## src/rtl/imem_prog_loader.sv

```systemverilog
// imem_prog_loader: streams bytes over a valid/ready handshake, packs them
// little-endian into 32-bit words, and writes each word into instruction
// memory with a single-cycle strobe. The core is held in reset (core_hold)
// until the whole program is in memory.
//
// Optional build macro LOADER_CHECKSUM_EN: after the last word the loader
// accepts one trailing checksum byte (XOR of all data bytes). On a mismatch,
// err is raised and the core stays held in reset.
module imem_prog_loader #(
  parameter int ADDR_W = 8
) (
  input  logic              clk,
  input  logic              reset,
  input  logic              start,
  input  logic [ADDR_W:0]   load_len,
  input  logic              byte_valid,
  input  logic [7:0]        byte_data,
  output logic              byte_ready,
  output logic              imem_we,
  output logic [31:0]       imem_addr,
  output logic [31:0]       imem_wdata,
  output logic              core_hold,
  output logic              busy,
  output logic              done,
  output logic              err
);

  typedef enum logic [2:0] {
    IDLE,
    RECV,
    WRITE,
`ifdef LOADER_CHECKSUM_EN
    CHK,
`endif
    DONE
  } state_t;

  // State entered once the final word (or an empty load) has been handled.
`ifdef LOADER_CHECKSUM_EN
  localparam state_t LAST_NEXT = CHK;
`else
  localparam state_t LAST_NEXT = DONE;
`endif

  // Largest load that fits the memory; longer requests are clamped to it.
  localparam logic [ADDR_W:0] MAX_LEN = {1'b1, {ADDR_W{1'b0}}};
  localparam logic [ADDR_W:0] ONE_LEN = {{ADDR_W{1'b0}}, 1'b1};

  state_t              state_q, state_d;
  logic [ADDR_W:0]     len_q, len_d;
  logic [ADDR_W-1:0]   word_idx_q, word_idx_d;
  logic [1:0]          byte_idx_q, byte_idx_d;
  logic [31:0]         asm_q, asm_d;
  logic                core_hold_q, core_hold_d;
  logic                busy_q, busy_d;
  logic                done_q, done_d;
`ifdef LOADER_CHECKSUM_EN
  logic [7:0]          csum_q, csum_d;
  logic                err_q, err_d;
`endif

  logic accept;
  logic last_word;

  // Handshake and write strobe are decoded straight from the state so a
  // byte can be taken in the same cycle the FSM enters RECV/CHK.
  always_comb begin
`ifdef LOADER_CHECKSUM_EN
    byte_ready = (state_q == RECV) || (state_q == CHK);
`else
    byte_ready = (state_q == RECV);
`endif
    imem_we   = (state_q == WRITE);
    accept    = byte_valid && byte_ready;
    last_word = ({1'b0, word_idx_q} == (len_q - ONE_LEN));
  end

  // Next-state and datapath updates for the load sequence.
  always_comb begin
    state_d    = state_q;
    len_d      = len_q;
    word_idx_d = word_idx_q;
    byte_idx_d = byte_idx_q;
    asm_d      = asm_q;
`ifdef LOADER_CHECKSUM_EN
    csum_d     = csum_q;
    err_d      = err_q;
`endif
    case (state_q)
      IDLE, DONE: begin
        // A restart from DONE behaves exactly like a fresh start from IDLE.
        if (start) begin
          len_d      = (load_len > MAX_LEN) ? MAX_LEN : load_len;
          word_idx_d = '0;
          byte_idx_d = '0;
          asm_d      = '0;
`ifdef LOADER_CHECKSUM_EN
          csum_d     = '0;
          err_d      = 1'b0;
`endif
          state_d    = (load_len == '0) ? LAST_NEXT : RECV;
        end
      end
      RECV: begin
        if (accept) begin
          asm_d[{byte_idx_q, 3'b000} +: 8] = byte_data;
          byte_idx_d = byte_idx_q + 2'd1;
`ifdef LOADER_CHECKSUM_EN
          csum_d     = csum_q ^ byte_data;
`endif
          if (byte_idx_q == 2'd3) state_d = WRITE;
        end
      end
      WRITE: begin
        // word_idx holds at the last word so it can never wrap.
        if (last_word) begin
          state_d = LAST_NEXT;
        end else begin
          word_idx_d = word_idx_q + 1'b1;
          byte_idx_d = '0;
          state_d    = RECV;
        end
      end
`ifdef LOADER_CHECKSUM_EN
      CHK: begin
        if (accept) begin
          err_d   = (byte_data != csum_q);
          state_d = DONE;
        end
      end
`endif
      default: state_d = IDLE;
    endcase
  end

  // Registered status outputs follow the next state so they line up with it.
  always_comb begin
    done_d      = (state_d == DONE);
`ifdef LOADER_CHECKSUM_EN
    busy_d      = (state_d == RECV) || (state_d == WRITE) || (state_d == CHK);
    core_hold_d = (state_d != DONE) || err_d;
`else
    busy_d      = (state_d == RECV) || (state_d == WRITE);
    core_hold_d = (state_d != DONE);
`endif
  end

  // FSM and datapath registers; reset discards any partial word.
  always_ff @(posedge clk or negedge reset) begin
    if (!reset) begin
      state_q     <= IDLE;
      len_q       <= '0;
      word_idx_q  <= '0;
      byte_idx_q  <= '0;
      asm_q       <= '0;
      core_hold_q <= 1'b1;
      busy_q      <= 1'b0;
      done_q      <= 1'b0;
`ifdef LOADER_CHECKSUM_EN
      csum_q      <= '0;
      err_q       <= 1'b0;
`endif
    end else begin
      state_q     <= state_d;
      len_q       <= len_d;
      word_idx_q  <= word_idx_d;
      byte_idx_q  <= byte_idx_d;
      asm_q       <= asm_d;
      core_hold_q <= core_hold_d;
      busy_q      <= busy_d;
      done_q      <= done_d;
`ifdef LOADER_CHECKSUM_EN
      csum_q      <= csum_d;
      err_q       <= err_d;
`endif
    end
  end

  // Address and data come straight from flops; they are only meaningful
  // while imem_we is high.
  assign imem_addr  = {{(30 - ADDR_W){1'b0}}, word_idx_q, 2'b00};
  assign imem_wdata = asm_q;
  assign core_hold  = core_hold_q;
  assign busy       = busy_q;
  assign done       = done_q;
`ifdef LOADER_CHECKSUM_EN
  assign err        = err_q;
`else
  assign err        = 1'b0;
`endif

endmodule
```

## config.mk

```make
export PLATFORM = asap7
export DESIGN_NAME = imem_prog_loader
export DESIGN_NICKNAME = d
export VERILOG_FILES = /design/src/rtl/imem_prog_loader.sv
export SDC_FILE = /design/constraint.sdc
export NUM_CORES = 1
export LEC_CHECK = 0
export BUFFER_PORTS_ARGS = -buffer_cell BUFx4_ASAP7_75t_R
export CAP_MARGIN = 20
export CORE_MARGIN = 2.5
export CORE_UTILIZATION = 49
export CORNER = TC
export DETAILED_ROUTE_END_ITERATION = 12
export GPL_TIMING_DRIVEN = 0
export PLACE_DENSITY = 0.82
export REMOVE_ABC_BUFFERS = 1
export SYNTH_ARGS = -nofsm -noshare
export SYNTH_HDL_FRONTEND = slang
export SYNTH_SLANG_ARGS = --single-unit
```

## constraint.sdc

```tcl
# times in ps, capacitances in fF
create_clock -name clk -period 290 [get_ports clk]
set_input_delay 58 -clock clk [delete_from_list [all_inputs] [get_ports clk]]
set_output_delay 58 -clock clk [all_outputs]
set_load 2 [all_outputs]
```

## asap7_excerpts/config.mk

```make
# From asap7/config.mk (excerpt)
# The design's config.mk overrides what is set with ?=.
export DONT_USE_CELLS          = *x1p*_ASAP7* *xp*_ASAP7*
export DONT_USE_CELLS          += SDF* ICG*
export IO_PLACER_H             ?= M4
export IO_PLACER_V             ?= M5
export PLACE_DENSITY ?= 0.60
export MIN_ROUTING_LAYER       ?= M2
export MIN_CLK_ROUTING_LAYER   ?= M4
export MAX_ROUTING_LAYER       ?= M7
```

## asap7_excerpts/tech.lef

```lef
# From asap7/lef/asap7_tech_1x_201209.lef (excerpt)
LAYER M1
  TYPE ROUTING ;
  DIRECTION VERTICAL ;
  PITCH 0.036 ;
  WIDTH 0.018 ;
END M1
LAYER M2
  TYPE ROUTING ;
  DIRECTION HORIZONTAL ;
  WIDTH 0.018 ;
  PITCH 0.045 0.036 ;
END M2
LAYER M3
  TYPE ROUTING ;
  DIRECTION VERTICAL ;
  PITCH 0.036 ;
  WIDTH 0.018 ;
END M3
LAYER M4
  TYPE ROUTING ;
  DIRECTION HORIZONTAL ;
  PITCH 0.048 ;
  WIDTH 0.024 ;
END M4
LAYER M5
  TYPE ROUTING ;
  DIRECTION VERTICAL ;
  PITCH 0.048 ;
  WIDTH 0.024 ;
END M5
LAYER M6
  TYPE ROUTING ;
  DIRECTION HORIZONTAL ;
  PITCH 0.064 ;
  WIDTH 0.032 ;
END M6
LAYER M7
  TYPE ROUTING ;
  DIRECTION VERTICAL ;
  PITCH 0.064 ;
  WIDTH 0.032 ;
  TYPE ROUTING ;
  DIRECTION VERTICAL ;
END M7
# From asap7/lef/asap7sc7p5t_28_R_1x_220121a.lef (excerpt)
SITE asap7sc7p5t
  CLASS CORE ;
  SIZE 0.054 BY 0.270 ;
END asap7sc7p5t
```

## asap7_excerpts/setRC.tcl

```tcl
# From asap7/setRC.tcl (excerpt)
# Resistance in kohm and capacitance in fF, per um of wire. Final timing uses extracted values instead.
set_layer_rc -layer M2 -resistance 4.62311E-02 -capacitance 1.84542E-01
set_layer_rc -layer M3 -resistance 3.63251E-02 -capacitance 1.53955E-01
set_layer_rc -layer M4 -resistance 2.03083E-02 -capacitance 1.89434E-01
set_layer_rc -layer M5 -resistance 1.93005E-02 -capacitance 1.71593E-01
set_layer_rc -layer M6 -resistance 1.18619E-02 -capacitance 1.76146E-01
set_layer_rc -layer M7 -resistance 1.25311E-02 -capacitance 1.47030E-01
set_wire_rc -signal -resistance 3.23151E-02 -capacitance 1.73323E-01
set_wire_rc -clock -resistance 5.13971E-02 -capacitance 1.44549E-01
```

## asap7_excerpts/cells.lib

```liberty
/* An excerpt, not the whole library; the values are those that the flow read. It holds, for a
   selection of cell families, the type with the most total area after synthesis (run 1). Some cells
   of the worst setup path after synthesis (run 1) are included. Some of that path's arcs have their
   delay table, with only the index points near the path's slews and loads. Further tables are
   examples, with their first few index points only. Units and nominal conditions, the same in each
   file, are given once. Everything else is left out. */
/* asap7/lib/NLDM/asap7sc7p5t_AO_RVT_TT_nldm_211120.lib.gz */
library (asap7sc7p5t_AO_RVT_TT_nldm_211120) {
  delay_model : table_lookup;
  capacitive_load_unit (1,ff);
  leakage_power_unit : "1pW";
  time_unit : "1ps";
  voltage_unit : "1V";
  input_threshold_pct_fall : 50;
  input_threshold_pct_rise : 50;
  nom_temperature : 25;
  nom_voltage : 0.7;
  output_threshold_pct_fall : 50;
  output_threshold_pct_rise : 50;
  slew_lower_threshold_pct_fall : 10;
  slew_lower_threshold_pct_rise : 10;
  slew_upper_threshold_pct_fall : 90;
  slew_upper_threshold_pct_rise : 90;
  operating_conditions (PVT_0P7V_25C) {
    process : 1;
    temperature : 25;
    voltage : 0.7;
  }
  lu_table_template (delay_template_7x7_x1) {
    variable_1 : input_net_transition;
    variable_2 : total_output_net_capacitance;
  }
  cell (AO32x1_ASAP7_75t_R) {
    area : 0.11664;
    leakage_power () {
      value : 118.948;
    }
    pin (Y) {
      direction : output;
      function : "(A1 * A2 * A3) + (B1 * B2)";
      max_capacitance : 46.08;
    }
    pin (A1) {
      direction : input;
      capacitance : 0.502399;
      rise_capacitance : 0.498511;
      fall_capacitance : 0.502399;
    }
    pin (A2) {
      direction : input;
      capacitance : 0.416872;
      rise_capacitance : 0.416872;
      fall_capacitance : 0.413182;
    }
    pin (A3) {
      direction : input;
      capacitance : 0.465327;
      rise_capacitance : 0.465327;
      fall_capacitance : 0.461051;
    }
    pin (B1) {
      direction : input;
      capacitance : 0.443051;
      rise_capacitance : 0.443051;
      fall_capacitance : 0.443037;
    }
    pin (B2) {
      direction : input;
      capacitance : 0.401133;
      rise_capacitance : 0.401133;
      fall_capacitance : 0.395474;
    }
  }
  cell (AOI211x1_ASAP7_75t_R) {
    area : 0.17496;
    pin (Y) {
      direction : output;
      function : "(!A1 * !B * !C) + (!A2 * !B * !C)";
      max_capacitance : 46.08;
      timing () {
        related_pin : "A1";
        timing_sense : negative_unate;
        timing_type : combinational;
        cell_fall (delay_template_7x7_x1) {
          index_1 ("20, 40");
          index_2 ("0.72, 1.44");
          values ( \
            "17.8272, 22.1262", \
            "21.9207, 26.6168" \
          );
        }
      }
    }
    pin (A1) {
      direction : input;
      capacitance : 0.821352;
      rise_capacitance : 0.813361;
      fall_capacitance : 0.821352;
    }
    pin (A2) {
      direction : input;
      capacitance : 0.905058;
      rise_capacitance : 0.889274;
      fall_capacitance : 0.905058;
    }
    pin (B) {
      direction : input;
      capacitance : 0.880672;
      rise_capacitance : 0.866963;
      fall_capacitance : 0.880672;
    }
    pin (C) {
      direction : input;
      capacitance : 0.96419;
      rise_capacitance : 0.96419;
      fall_capacitance : 0.96351;
    }
  }
}
/* asap7/lib/NLDM/asap7sc7p5t_INVBUF_RVT_TT_nldm_220122.lib.gz */
library (asap7sc7p5t_INVBUF_RVT_TT_nldm_211120) {
  cell (INVx1_ASAP7_75t_R) {
    area : 0.04374;
    leakage_power () {
      value : 51.1588;
    }
    pin (Y) {
      direction : output;
      function : "!A";
      max_capacitance : 46.08;
    }
    pin (A) {
      direction : input;
      capacitance : 0.619928;
      rise_capacitance : 0.619928;
      fall_capacitance : 0.619647;
    }
  }
}
/* asap7/lib/NLDM/asap7sc7p5t_OA_RVT_TT_nldm_211120.lib.gz */
library (asap7sc7p5t_OA_RVT_TT_nldm_211120) {
  lu_table_template (delay_template_7x7_x1) {
    variable_1 : input_net_transition;
    variable_2 : total_output_net_capacitance;
  }
  cell (OAI21x1_ASAP7_75t_R) {
    area : 0.11664;
    pin (Y) {
      direction : output;
      function : "(!A1 * !A2) + (!B)";
      max_capacitance : 46.08;
      timing () {
        related_pin : "A2";
        timing_sense : negative_unate;
        timing_type : combinational;
        cell_rise (delay_template_7x7_x1) {
          index_1 ("5, 10, 20");
          index_2 ("0.72, 1.44, 2.88");
          values ( \
            "10.3322, 13.1683, 18.7966", \
            "11.6909, 14.5349, 20.1832", \
            "14.1583, 17.2087, 22.8561" \
          );
        }
      }
    }
    pin (A1) {
      direction : input;
      capacitance : 1.1124;
      rise_capacitance : 1.1124;
      fall_capacitance : 1.09705;
    }
    pin (A2) {
      direction : input;
      capacitance : 0.952497;
      rise_capacitance : 0.952497;
      fall_capacitance : 0.952422;
    }
    pin (B) {
      direction : input;
      capacitance : 1.25069;
      rise_capacitance : 1.24855;
      fall_capacitance : 1.25069;
    }
  }
}
/* asap7/lib/NLDM/asap7sc7p5t_SEQ_RVT_TT_nldm_220123.lib */
library (asap7sc7p5t_SEQ_RVT_TT_nldm_220123) {
  lu_table_template (delay_template_7x7) {
    variable_1 : input_net_transition;
    variable_2 : total_output_net_capacitance;
  }
  power_lut_template (passive_power_template_7x1) {
    variable_1 : input_transition_time;
  }
  cell (DFFASRHQNx1_ASAP7_75t_R) {
    area : 0.37908;
    leakage_power () {
      value : 288.555;
    }
    pin (QN) {
      direction : output;
      function : "IQN";
      max_capacitance : 46.08;
      timing () {
        related_pin : "CLK";
        timing_sense : non_unate;
        timing_type : rising_edge;
        cell_rise (delay_template_7x7) {
          index_1 ("5, 10, 20");
          index_2 ("2.88, 5.76, 11.52");
          values ( \
            "65.0016, 79.1087, 103.387", \
            "66.7304, 80.8384, 105.117", \
            "70.0939, 84.197, 108.496" \
          );
        }
      }
    }
    pin (CLK) {
      direction : input;
      capacitance : 0.462899;
      rise_capacitance : 0.462899;
      fall_capacitance : 0.461096;
      internal_power () {
        when : "(!D * !RESETN * !SETN * !QN)";
        rise_power (passive_power_template_7x1) {
          index_1 ("5, 10, 20");
          values ( \
            "0.267014, 0.264108, 0.259228" \
          );
        }
      }
    }
    pin (D) {
      direction : input;
      capacitance : 0.561679;
      rise_capacitance : 0.561679;
      fall_capacitance : 0.558755;
    }
    pin (RESETN) {
      direction : input;
      capacitance : 0.73979;
      rise_capacitance : 0.73979;
      fall_capacitance : 0.737324;
    }
    pin (SETN) {
      direction : input;
      capacitance : 1.07945;
      rise_capacitance : 1.07724;
      fall_capacitance : 1.07945;
    }
    ff (IQN,IQNN) {
      clear : "!SETN";
      clocked_on : "CLK";
      next_state : "!D";
      preset : "!RESETN";
    }
  }
}
/* asap7/lib/NLDM/asap7sc7p5t_SIMPLE_RVT_TT_nldm_211120.lib.gz */
library (asap7sc7p5t_SIMPLE_RVT_TT_nldm_211120) {
  lu_table_template (delay_template_7x7_x1) {
    variable_1 : input_net_transition;
    variable_2 : total_output_net_capacitance;
  }
  cell (AND5x2_ASAP7_75t_R) {
    area : 0.2916;
    pin (Y) {
      direction : output;
      function : "(A * B * C * D * E)";
      max_capacitance : 368.64;
      timing () {
        related_pin : "E";
        timing_sense : positive_unate;
        timing_type : combinational;
        cell_fall (delay_template_7x7_x1) {
          index_1 ("10, 20");
          index_2 ("5.76, 11.52");
          values ( \
            "37.8645, 48.0414", \
            "41.3884, 51.5663" \
          );
        }
      }
    }
    pin (A) {
      direction : input;
      capacitance : 0.997415;
      rise_capacitance : 0.99156;
      fall_capacitance : 0.997415;
    }
    pin (B) {
      direction : input;
      capacitance : 0.948971;
      rise_capacitance : 0.948971;
      fall_capacitance : 0.914831;
    }
    pin (C) {
      direction : input;
      capacitance : 0.977818;
      rise_capacitance : 0.977818;
      fall_capacitance : 0.94302;
    }
    pin (D) {
      direction : input;
      capacitance : 0.947618;
      rise_capacitance : 0.947618;
      fall_capacitance : 0.90668;
    }
    pin (E) {
      direction : input;
      capacitance : 0.934934;
      rise_capacitance : 0.934934;
      fall_capacitance : 0.895598;
    }
  }
  cell (OR4x1_ASAP7_75t_R) {
    area : 0.10206;
    pin (Y) {
      direction : output;
      function : "(A) + (B) + (C) + (D)";
      max_capacitance : 46.08;
      timing () {
        related_pin : "C";
        timing_sense : positive_unate;
        timing_type : combinational;
        cell_fall (delay_template_7x7_x1) {
          index_1 ("20, 40");
          index_2 ("0.72, 1.44, 2.88");
          values ( \
            "39.0437, 43.1296, 49.7185", \
            "42.902, 46.9748, 53.553" \
          );
        }
      }
    }
    pin (A) {
      direction : input;
      capacitance : 0.596175;
      rise_capacitance : 0.596175;
      fall_capacitance : 0.592498;
    }
    pin (B) {
      direction : input;
      capacitance : 0.551855;
      rise_capacitance : 0.541074;
      fall_capacitance : 0.551855;
    }
    pin (C) {
      direction : input;
      capacitance : 0.547777;
      rise_capacitance : 0.537029;
      fall_capacitance : 0.547777;
    }
    pin (D) {
      direction : input;
      capacitance : 0.567232;
      rise_capacitance : 0.554792;
      fall_capacitance : 0.567232;
    }
  }
}
```

# ---- The excerpt's cells in the synthesized netlist (run 1)
# lib_cell n total_area_um2
set synth_cell_usage {}
lappend synth_cell_usage {DFFASRHQNx1 56 21.228}
lappend synth_cell_usage {AO32x1 33 3.849}
lappend synth_cell_usage {INVx1 66 2.887}
lappend synth_cell_usage {OR4x1 7 0.714}
lappend synth_cell_usage {OAI21x1 6 0.700}
lappend synth_cell_usage {AOI211x1 2 0.350}
lappend synth_cell_usage {AND5x2 1 0.292}
lappend synth_cell_usage {{other types (29)} 145 13.866}
lappend synth_cell_usage {{all cells} 316 43.886}

# ---- Cell delays on the worst setup path before layout (run 1)
# OpenSTA, ideal clock, no wires.
dict set report synth_path_start {
  kind {flip-flop to flip-flop}
  launch_clock_arrival_ps 0.0
}
# lib_cell arc edge_in_out input_transition_ps load_fF cell_delay_ps out_arrival_ps
set synth_path_arcs {}
lappend synth_path_arcs {DFFASRHQNx1 CLK->QN rise->rise 0.0 4.72 72.3 72.3}
lappend synth_path_arcs {AND4x2 D->Y rise->rise 54.6 4.22 51.1 123.3}
lappend synth_path_arcs {AOI211x1 A1->Y rise->fall 29.6 0.55 18.7 142.1}
lappend synth_path_arcs {OR4x1 C->Y fall->fall 21.5 0.90 40.3 182.4}
lappend synth_path_arcs {AND5x2 E->Y fall->fall 15.3 4.54 37.6 220.0}
lappend synth_path_arcs {OR5x1 D->Y fall->fall 21.2 0.95 49.5 269.5}
lappend synth_path_arcs {OAI21x1 A2->Y fall->rise 18.1 0.56 13.0 282.5}
dict set report synth_capture {
  arrival_ps 282.5
  required_time_ps 261.6
  setup_slack_ps -21.0
}

==> results of run 1 <==
kinds of logic (layout without fill, tap and decap cells):
logic type      Yosys count  after routing  synth area share [%]
buf+inv                 104            165                  13.5
compound gates           83             83                  20.9
simple gates             62             62                  13.7
xor+xnor                  9              9                  3.32
other cells               2             81                 0.199
flops                    56             56                  48.4
where the power goes:
part           switching (uW)  leakage, uW  internal [uW]  total (uW)
Clock                    74.5     0.000929           37.2         112
Sequential               45.6      0.00894            303         349
Combinational             291       0.0321            292         583
Total                     411       0.0419            632        1040
critical path: stages (launching register included):
cell	delay, ps
DFFASRHQNx1	80
AND4x2	52
AOI211x1	21
OR4x1	42
AND5x2	34
OR3x2	46
AO221x2	39
path summary, 6_finish.rpt:
kind | slack (ps) | start | endpoint | depth (start not counted)
max | -26 | len_q[1] | word_idx_q[3] | 6
min | 5 | reset | word_idx_q[2] | 1
max reg2reg | -26 | len_q[1] | word_idx_q[3] | 6
min reg2reg | 66 | imem_wdata[3] | imem_wdata[3] | 2
max in group asynchronous | 199 | reset | core_hold | 1
min in group clk | 20 | byte_data[1] | imem_wdata[17] | 2
synthesized netlist by cell type (2+ instances only):
library cell | count | share of area [%]
AOI211x1 | 2 | 0.80
NAND2x1 | 6 | 1.2
AND2x2 | 9 | 1.8
NOR2x1 | 6 | 1.2
OR4x1 | 7 | 1.6
AO21x1 | 25 | 5.0
BUFx2 | 33 | 5.5
XOR2x2 | 4 | 1.5
AND4x1 | 3 | 0.70
AO32x1 | 33 | 8.8
AND3x1 | 11 | 2.2
OR3x2 | 2 | 0.47
OA21x2 | 7 | 1.6
OAI21x1 | 6 | 1.6
OR5x1 | 2 | 0.53
AO221x2 | 4 | 1.5
AOI21x1 | 4 | 1.1
INVx1 | 66 | 6.6
DFFASRHQNx1 | 56 | 48
OR3x1 | 11 | 2.2
XNOR2x2 | 4 | 1.5
layout make-up:
type | instances | share of cell area (%)
clock inverters | 2 | 0.387
repair buffers | 89 | 16.0
inverters | 68 | 5.45
well taps | 68 | 3.51
clock buffers | 6 | 1.01
flip-flops and latches | 56 | 37.6
multi-input cells | 154 | 29.7
tie cells | 81 | 6.28
registers in the layout, summed over array words and instances (netlist names):
name,count
state_q,2
word_idx_q,8
imem_wdata,32
len_q,9
done,1
core_hold,1
busy,1
byte_idx_q,2
per-stage QoR:
step	hold slack (ps)	util, %
floorplan	31.3	-
global placement	67.7	61.5
detailed placement	68.1	61.5
CTS	15.3	64.8
global route	7.26	65.4
finish	5.01	65.4
per-layer routing:
metal | track usage (%) | part of all wire [%]
M2 | 11.2 | 30
M3 | 12.6 | 51
M5 | 2.91 | 7.8
M7 | 0 | 0
M6 | 0 | 0
M4 | 2.28 | 12
what timing repair did:
action / 4_1_cts / 5_1_grt
endpoints found under the setup margin: 48 / 46
pin swaps: 10 / 6
setup buffers: 19 / 5
resized for setup: 6 / 5
endpoints found under the hold margin: 0 / 0
==> reports/results.ini, run 1 <==
[sta]
worst_pin_slew_ps = 150
period_share_pct = 109
grt_setup_unrepaired = true
setup_viol = 14
finalClockSkew_ps = 6.53
layout_setup_ws_ps = -26.3
timing.fmax_mhz = 3160
maxSlewViolCount = 0
hold_viol_final = 0
relSlewSlack_pct = 53.1
fin_crit_ps = 316
setup_tns_ps = -252

[placement]
placed_area_sq_um = 53.1
dp_hpwl_um = 811
gp_congestion = 0.565
dp.cells = 492
place_ws_ps = -94.3
io_buffer_count = 65

[power_and_ir_drop]
irDropWorstVdd_uv = 5610
p_per_area_mw_per_mm2 = 18500
power.leakage_uw = 0.0419
totalPowerFinal_uw = 1040

[clocking]
cts_sinks = 56
cts_buffers = 5
clkLatencyLatePin_ps = 61
cts.path.max_buffers = 2
cts_hold_buf = 0
htree_levels = 2
clk_pin_slew_ps = 51
cts_tree = done
cts_root_buf = BUFx2

[critical_path]
critPathCaptureType = flop
worst_setup_path_start_kind = flop
timing_worst_setup_path_type = reg -> reg
cp.required_ps = 349
cp_data_arrival_time_ps = 375
path_max_fanout = 7

[status]
status = finished with violations
violations = negative setup slack

[job]
maxCapViolCount = 0

[yosys]
yosysSeqAreaShare_pct = 48.4
synthArstFlopShare_pct = 100
synth_area_sq_um = 43.9
synth.avg_cell_area_sq_um = 0.139
yosysWarnings = 1
ys_seq_elements = 56
syn_inst = 316
synthDistinctLibCells = 36
synth_flop_cell = DFFASRHQNx1

[final_layout]
antenna_cells = 0
area_delta_synth_final_pct = 28.6
drive_above_1_share_pct = 30.5
final_cell_mix = INVx1, BUFx4, DFFASRHQNx1, TIEHIx1, AO32x1
design_area_sq_um = 56.4
multi_input_area_sq_um = 16.8
nNetsFinal = 476
fin_cells = 524
seq_area_sq_um = 21.2
nFillCells = 453

[routing]
ant_nets = 0
wl_per_cell_um = 2.00
wl_m2_um = 311
postRouteWirelength_um = 1050
wl_m3_um = 531
remaining_drc_errors = 0
dr.pass1.iters = 2
dr_wl_m4_um = 123
via_per_inst = 6.53
vias = 3420
drtIter0Drc = 84

[grt]
grt_util_all_layers_pct = 5.95
grt_pass1_vias = 3187
grt_max_degree = 57
grt.overflow.total = 0
grt_pass1_wl_um = 1620

[floorplan]
core_area_sq_um = 86.3
ioPinCount = 91
rows = 34
die_h_um = 14.5
dieWidth_um = 14.5
die_area_sq_um = 209
start_util_pct = 50.9

[min_path]
hold_class = in -> async

(Power assumes the default switching activity.)
==> run 2, diff against run 1 <==
CORE_ASPECT_RATIO = 1.4   (was unset)
RECOVER_POWER = 25   (was unset)
==> reports/results.ini, run 2 (same netlist as run 1, synthesis figures left out) <==
[final_layout]
final_cell_mix = BUFx4, INVx1, DFFASRHQNx1, TIEHIx1, AO32x1
drive_above_1_share_pct = 29.3  ; -1.2 points
nFillCells = 449  ; -0.88%
multi_input_area_sq_um = 16.8  ; about the same
antenna_cells = 0  ; unchanged
nNetsFinal = 471  ; -1.1%
final_common_cell = BUFx4
area_delta_synth_final_pct = 28.1
largest_reg_flops = 32  ; unchanged
seq_area_sq_um = 21.2  ; unchanged
design_area_sq_um = 56.2  ; -0.41%

[critical_path]
path_max_fanout = 5  ; -2
worst_setup_path_start_kind = flop
cp.required_ps = 347  ; -2 ps
cp_data_arrival_time_ps = 374  ; -2 ps
critPathCaptureType = flop
rr_worst_depth = 8  ; +2
timing_worst_setup_path_type = reg -> reg

[routing]
dr_wl_m4_um = 123  ; unchanged
remaining_drc_errors = 0  ; unchanged
wl_m2_um = 345  ; +11%
dr.pass1.iters = 4  ; +2
ant_nets = 0  ; unchanged
vias = 3321  ; -2.9%
wl_m3_um = 536  ; +0.94%
postRouteWirelength_um = 1050  ; +0.57%
wl_per_cell_um = 1.98  ; -0.75%
via_per_inst = 6.25  ; -4.2%
drtIter0Drc = 75  ; -11%

[sta]
fin_crit_ps = 317  ; +0.455 ps
relSlewSlack_pct = 24.5  ; -29 points
hold_viol_final = 0  ; unchanged
setup_tns_ps = -251  ; +0.594 ps
period_share_pct = 109  ; +0.16 points
timing.fmax_mhz = 3160  ; -0.14%
setup_viol = 13  ; -1
worst_pin_slew_ps = 242  ; +91.3 ps
finalClockSkew_ps = 4.85  ; -1.69 ps
layout_setup_ws_ps = -26.7  ; -0.456 ps
grt_setup_unrepaired = true
maxSlewViolCount = 0  ; unchanged

[floorplan]
dieWidth_um = 13.0  ; -10%
ioPinCount = 91  ; unchanged
die_area_sq_um = 211  ; +0.65%
start_util_pct = 51.2  ; +0.31 points
rows = 40  ; +18%
die_h_um = 16.2  ; +12%
core_area_sq_um = 85.7  ; -0.61%

[clocking]
clkLatencyLatePin_ps = 61  ; about the same
htree_levels = 2  ; unchanged
clk_pin_slew_ps = 32  ; -19 ps
cts_sinks = 56  ; unchanged
cts_root_buf = BUFx4
cts_buffers = 5  ; unchanged
cts.path.max_buffers = 2  ; unchanged
cts_tree = done

[grt]
grt.overflow.total = 0  ; unchanged
grt_pass1_wl_um = 1610  ; -0.43%
grt_util_all_layers_pct = 5.89  ; -0.057 points
grt_pass1_vias = 3134  ; -1.7%
grt_max_degree = 57  ; unchanged

[power_and_ir_drop]
p_clk_share_pct = 11.9  ; +1.2 points
power.leakage_uw = 0.0406  ; -3.1%
switching_power_uw = 406  ; -1.2%
p_comb_share_pct = 54.9  ; -1.0 points
seqPwrFrac_pct = 33.2  ; -0.2 points
p_int_uw = 635  ; +0.39%
totalPowerFinal_uw = 1040  ; -0.24%
irDropWorstVdd_uv = 5010  ; -11%
p_per_area_mw_per_mm2 = 18500  ; +0.18%
swShare_pct = 39.0  ; -0.38 points

[status]
violations = negative setup slack
status = finished with violations

[placement]
place_ws_ps = -101  ; -7.21 ps
dp_hpwl_um = 818  ; +0.81%
gp_congestion = 0.554  ; -2.0%
io_buffer_count = 65  ; unchanged
placed_area_sq_um = 53.4  ; +0.66%

[min_path]
min_path_cells = 2
hold_class = in -> reg

[job]
maxCapViolCount = 0  ; unchanged

## run 2: per-stage QoR
stage / util, % / hold slack, ps / cells
floorplan: - / 31.3 / 359
global placement: 62.3 / 67.5 / 504
detailed placement: 62.3 / 68.0 / 504
CTS: 65.1 / 21.0 / 527
global route: 65.6 / 23.4 / 531
finish: 65.6 / 25.5 / 531
## run 2: metal layers
metal  part of all wire (%)  GRT usage, %  up-vias
M7                        0             0        -
M6                        0             0        0
M5                      4.6          1.74        0
M4                       12          2.54       51
M3                       51          12.6      233
M2                       33          11.6     1789
M1                        -             -     1248
## run 2: worst paths after layout
| path | startpoint | end | slack (ps) |
|---|---|---|---|
| hold reg to reg | imem_wdata[1] | imem_wdata[1] | 66 |
| setup / recovery | len_q[1] | word_idx_q[5] | -27 |
| setup reg to reg | len_q[1] | word_idx_q[5] | -27 |
| min in group asynchronous | reset | done | 45 |
| hold / removal | byte_data[4] | imem_wdata[4] | 25 |
| max in group asynchronous | reset | core_hold | 158 |
## run 2: power groups by stage
stage	sequential, uW	combinational [uW]	clock, uW
finish	346	571	124
global route	351	603	130
CTS	349	559	123
detailed placement	367	521	0
global placement	365	513	0
floorplan	359	362	0
## run 2: critical path, stage by stage (launching register included)
cell and delay (ps):
DFFASRHQNx1 76, BUFx3 28, XNOR2x2 31, AO21x1 18, AND4x1 32, AND5x2 48
BUFx3 29, NOR2x1 13, AO221x2 36
## run 2: final cells by class
class / count / share of cell area (%)
multi-input combinational: 154 / 29.8
tap: 80 / 4.15
inverter: 68 / 5.47
sequential: 56 / 37.8
timing repair buffer: 84 / 14.9
clock buffer: 6 / 1.27
clock inverter: 2 / 0.285
tie: 81 / 6.30
## run 2: repair_timing
action | in CTS | in global routing
hold buffers | 0 | 0
resized for setup | 4 | 3
pin swaps | 6 | 8
endpoints found under the setup margin | 48 | 16
gates cloned | 0 | 0
setup buffers | 15 | 4
==> run 3, diff against run 2 <==
CORE_UTILIZATION = 30   (was 49)
PLACE_DENSITY = 0.57   (was 0.82)
TNS_END_PERCENT = 10   (was unset)
==> reports/results.ini, run 3 (same netlist as run 1, synthesis figures left out) <==
[status]
status = finished with violations
violations = negative setup slack

[grt]
grt_util_all_layers_pct = 4.58  ; -1.3 points
grt_pass1_vias = 3060  ; -2.4%
grt_max_degree = 57  ; unchanged
grt.overflow.total = 0  ; unchanged
grt_pass1_wl_um = 1710  ; +5.8%

[floorplan]
ioPinCount = 91  ; unchanged
dieWidth_um = 15.2  ; +17%
rows = 52  ; +30%
start_util_pct = 30.8  ; -20 points
die_area_sq_um = 294  ; +40%
die_h_um = 19.3  ; +19%
core_area_sq_um = 143  ; +66%

[final_layout]
final_common_cell = BUFx4
design_area_sq_um = 56.3  ; +0.21%
largest_reg_flops = 32  ; unchanged
area_delta_synth_final_pct = 28.3
antenna_cells = 0  ; unchanged
nFillCells = 760  ; +69%
fin_cells = 550  ; +3.6%
nNetsFinal = 466  ; -1.1%
drive_above_1_share_pct = 28.7  ; -0.57 points
final_cell_mix = BUFx4, INVx1, DFFASRHQNx1, TIEHIx1, AO32x1

[critical_path]
cp.required_ps = 335  ; -12 ps
timing.rr.end = word_idx_q[4]
cp_slowest_cell = DFFASRHQNx1
critPathTopFamily = simple AND/OR/NAND/NOR gates
timing_worst_setup_path_type = reg -> reg
crit_cells = 7  ; -1
rr_worst_depth = 7  ; -1
startpoint = len_q[3]
path_buf_inv = 1  ; -1
worst_setup_path_start_kind = flop
path_max_fanout = 5  ; unchanged
critPathCaptureType = flop
cp-endpoint = word_idx_q[4]
crit_chain = AND4x2 > AOI211x1 > OR4x1 > AND5x2 > BUFx6f > OR5x1 > OAI21x1
slowest_delay_ps = 73  ; -3 ps
r2r_slack_ps = -26  ; about the same
cp_data_arrival_time_ps = 361  ; -12 ps
r2r_start = len_q[3]

[sta]
grt_setup_unrepaired = true
maxSlewViolCount = 0  ; unchanged
fin_crit_ps = 316  ; -0.578 ps
worst_pin_slew_ps = 249  ; +7.90 ps
timing.fmax_mhz = 3160  ; +0.18%
relSlewSlack_pct = 22.1  ; -2.5 points
finalClockSkew_ps = 5.02  ; +0.173 ps
setup_viol = 14  ; +1
whs_ps = 25.2  ; -0.259 ps
hold_viol_final = 0  ; unchanged
layout_setup_ws_ps = -26.1  ; +0.578 ps
period_share_pct = 109  ; -0.20 points

[min_path]
hold_class = in -> reg

[clocking]
cts_buffers = 5  ; unchanged
htree_levels = 2  ; unchanged
cts.path.max_buffers = 2  ; unchanged
cts_root_buf = BUFx4
cts_tree = done
clk_pin_slew_ps = 32  ; about the same
cts_sinks = 56  ; unchanged
cts_hold_buf = 0  ; unchanged
clkLatencyLatePin_ps = 61  ; about the same

[routing]
postRouteWirelength_um = 1140  ; +7.7%
remaining_drc_errors = 0  ; unchanged
dr.pass1.iters = 4  ; unchanged
wl_per_cell_um = 2.06  ; +4.0%
drtIter0Drc = 116  ; +55%
dr_wl_m4_um = 132  ; +7.3%
wl_m3_um = 572  ; +6.7%
via_per_inst = 6.07  ; -2.9%
ant_nets = 0  ; unchanged
vias = 3340  ; +0.57%
wl_m2_um = 383  ; +11%

[power_and_ir_drop]
irDropWorstVdd_uv = 5470  ; +9.2%
p_comb_share_pct = 54.6  ; -0.3 points
seqPwrFrac_pct = 34.2  ; +1.0 points
p_clk_share_pct = 11.3  ; -0.6 points
totalPowerFinal_uw = 1020  ; -2.4%
p_per_area_mw_per_mm2 = 18000  ; -2.6%
power.leakage_uw = 0.0396  ; -2.4%
p_int_uw = 611  ; -3.8%
switching_power_uw = 405  ; -0.18%
swShare_pct = 39.9  ; +0.87 points

[placement]
dp.cells = 528  ; +4.8%
placed_area_sq_um = 54.1  ; +1.3%
gp_congestion = 0.509  ; -8.1%
io_buffer_count = 65  ; unchanged
place_ws_ps = -107  ; -5.10 ps
dp_hpwl_um = 874  ; +6.8%

[job]
maxCapViolCount = 0  ; unchanged

## run 3: cell types whose count changed in the layout (fill, tap and decap cells not counted)
cell	change
BUFx10	-1
BUFx4f	+1
BUFx3	-5
INVx2	+3
BUFx2	+1
INVx3	-3
BUFx6f	-1
INVx5	+1
INVx1	-1
## run 3: timing repair
item / in CTS / in global routing
pin swaps: 10 / 4
endpoints found under the setup margin: 48 / 39
setup buffers: 14 / 0
gates cloned: 0 / 0
resized for setup: 3 / 4
## run 3: metrics by stage
| step | TNS, ps | util, % |
|---|---|---|
| finish | -261 | 39.5 |
| global route | -385 | 39.5 |
| CTS | -309 | 39.5 |
| detailed placement | -1726 | 38.0 |
| global placement | -1678 | 38.0 |
| floorplan | -727 | - |
## run 3: routing by layer
layer / vias to the layer above / part of all wire, % / GRT usage, %
M1: 1238 / - / -
M2: 1855 / 34 / 9.04
M3: 202 / 50 / 9.65
M4: 45 / 12 / 2.35
M5: 0 / 4.1 / 1.18
M6: 0 / 0 / 0
M7: - / 0 / 0
## run 3: area by class of cell
cell class                      instances  area (sq um)  share of cell area [%]
Clock buffer                            6         0.583                    1.04
Clock inverter                          2         0.190                   0.337
Inverter                               68          3.06                    5.44
Multi-Input combinational cell        154          16.8                    29.8
Sequential cell                        56          21.2                    37.7
Tap cell                              104          3.03                    5.38
Tie cell                               81          3.54                    6.29
Timing Repair Buffer                   79          7.92                    14.1
## run 3: power groups by stage
stage	sequential, uW	clock [uW]	combinational (uW)
2_1_floorplan	359	0	362
3_3_place_gp	366	0	523
3_5_place_dp	367	0	528
4_1_cts	347	117	560
5_1_grt	352	123	589
6_report	347	114	555
## run 3: worst min path at each step
stage,from,depth (start not counted),to,slack [ps]
after floorplan,reset,0,core_hold,31
after CTS,reset,1,imem_wdata[23],21
after detailed placement,imem_wdata[6],2,imem_wdata[6],68
final,byte_data[2],2,imem_wdata[26],25
after global routing,byte_data[2],2,imem_wdata[26],22
after global placement,imem_wdata[4],2,imem_wdata[4],68
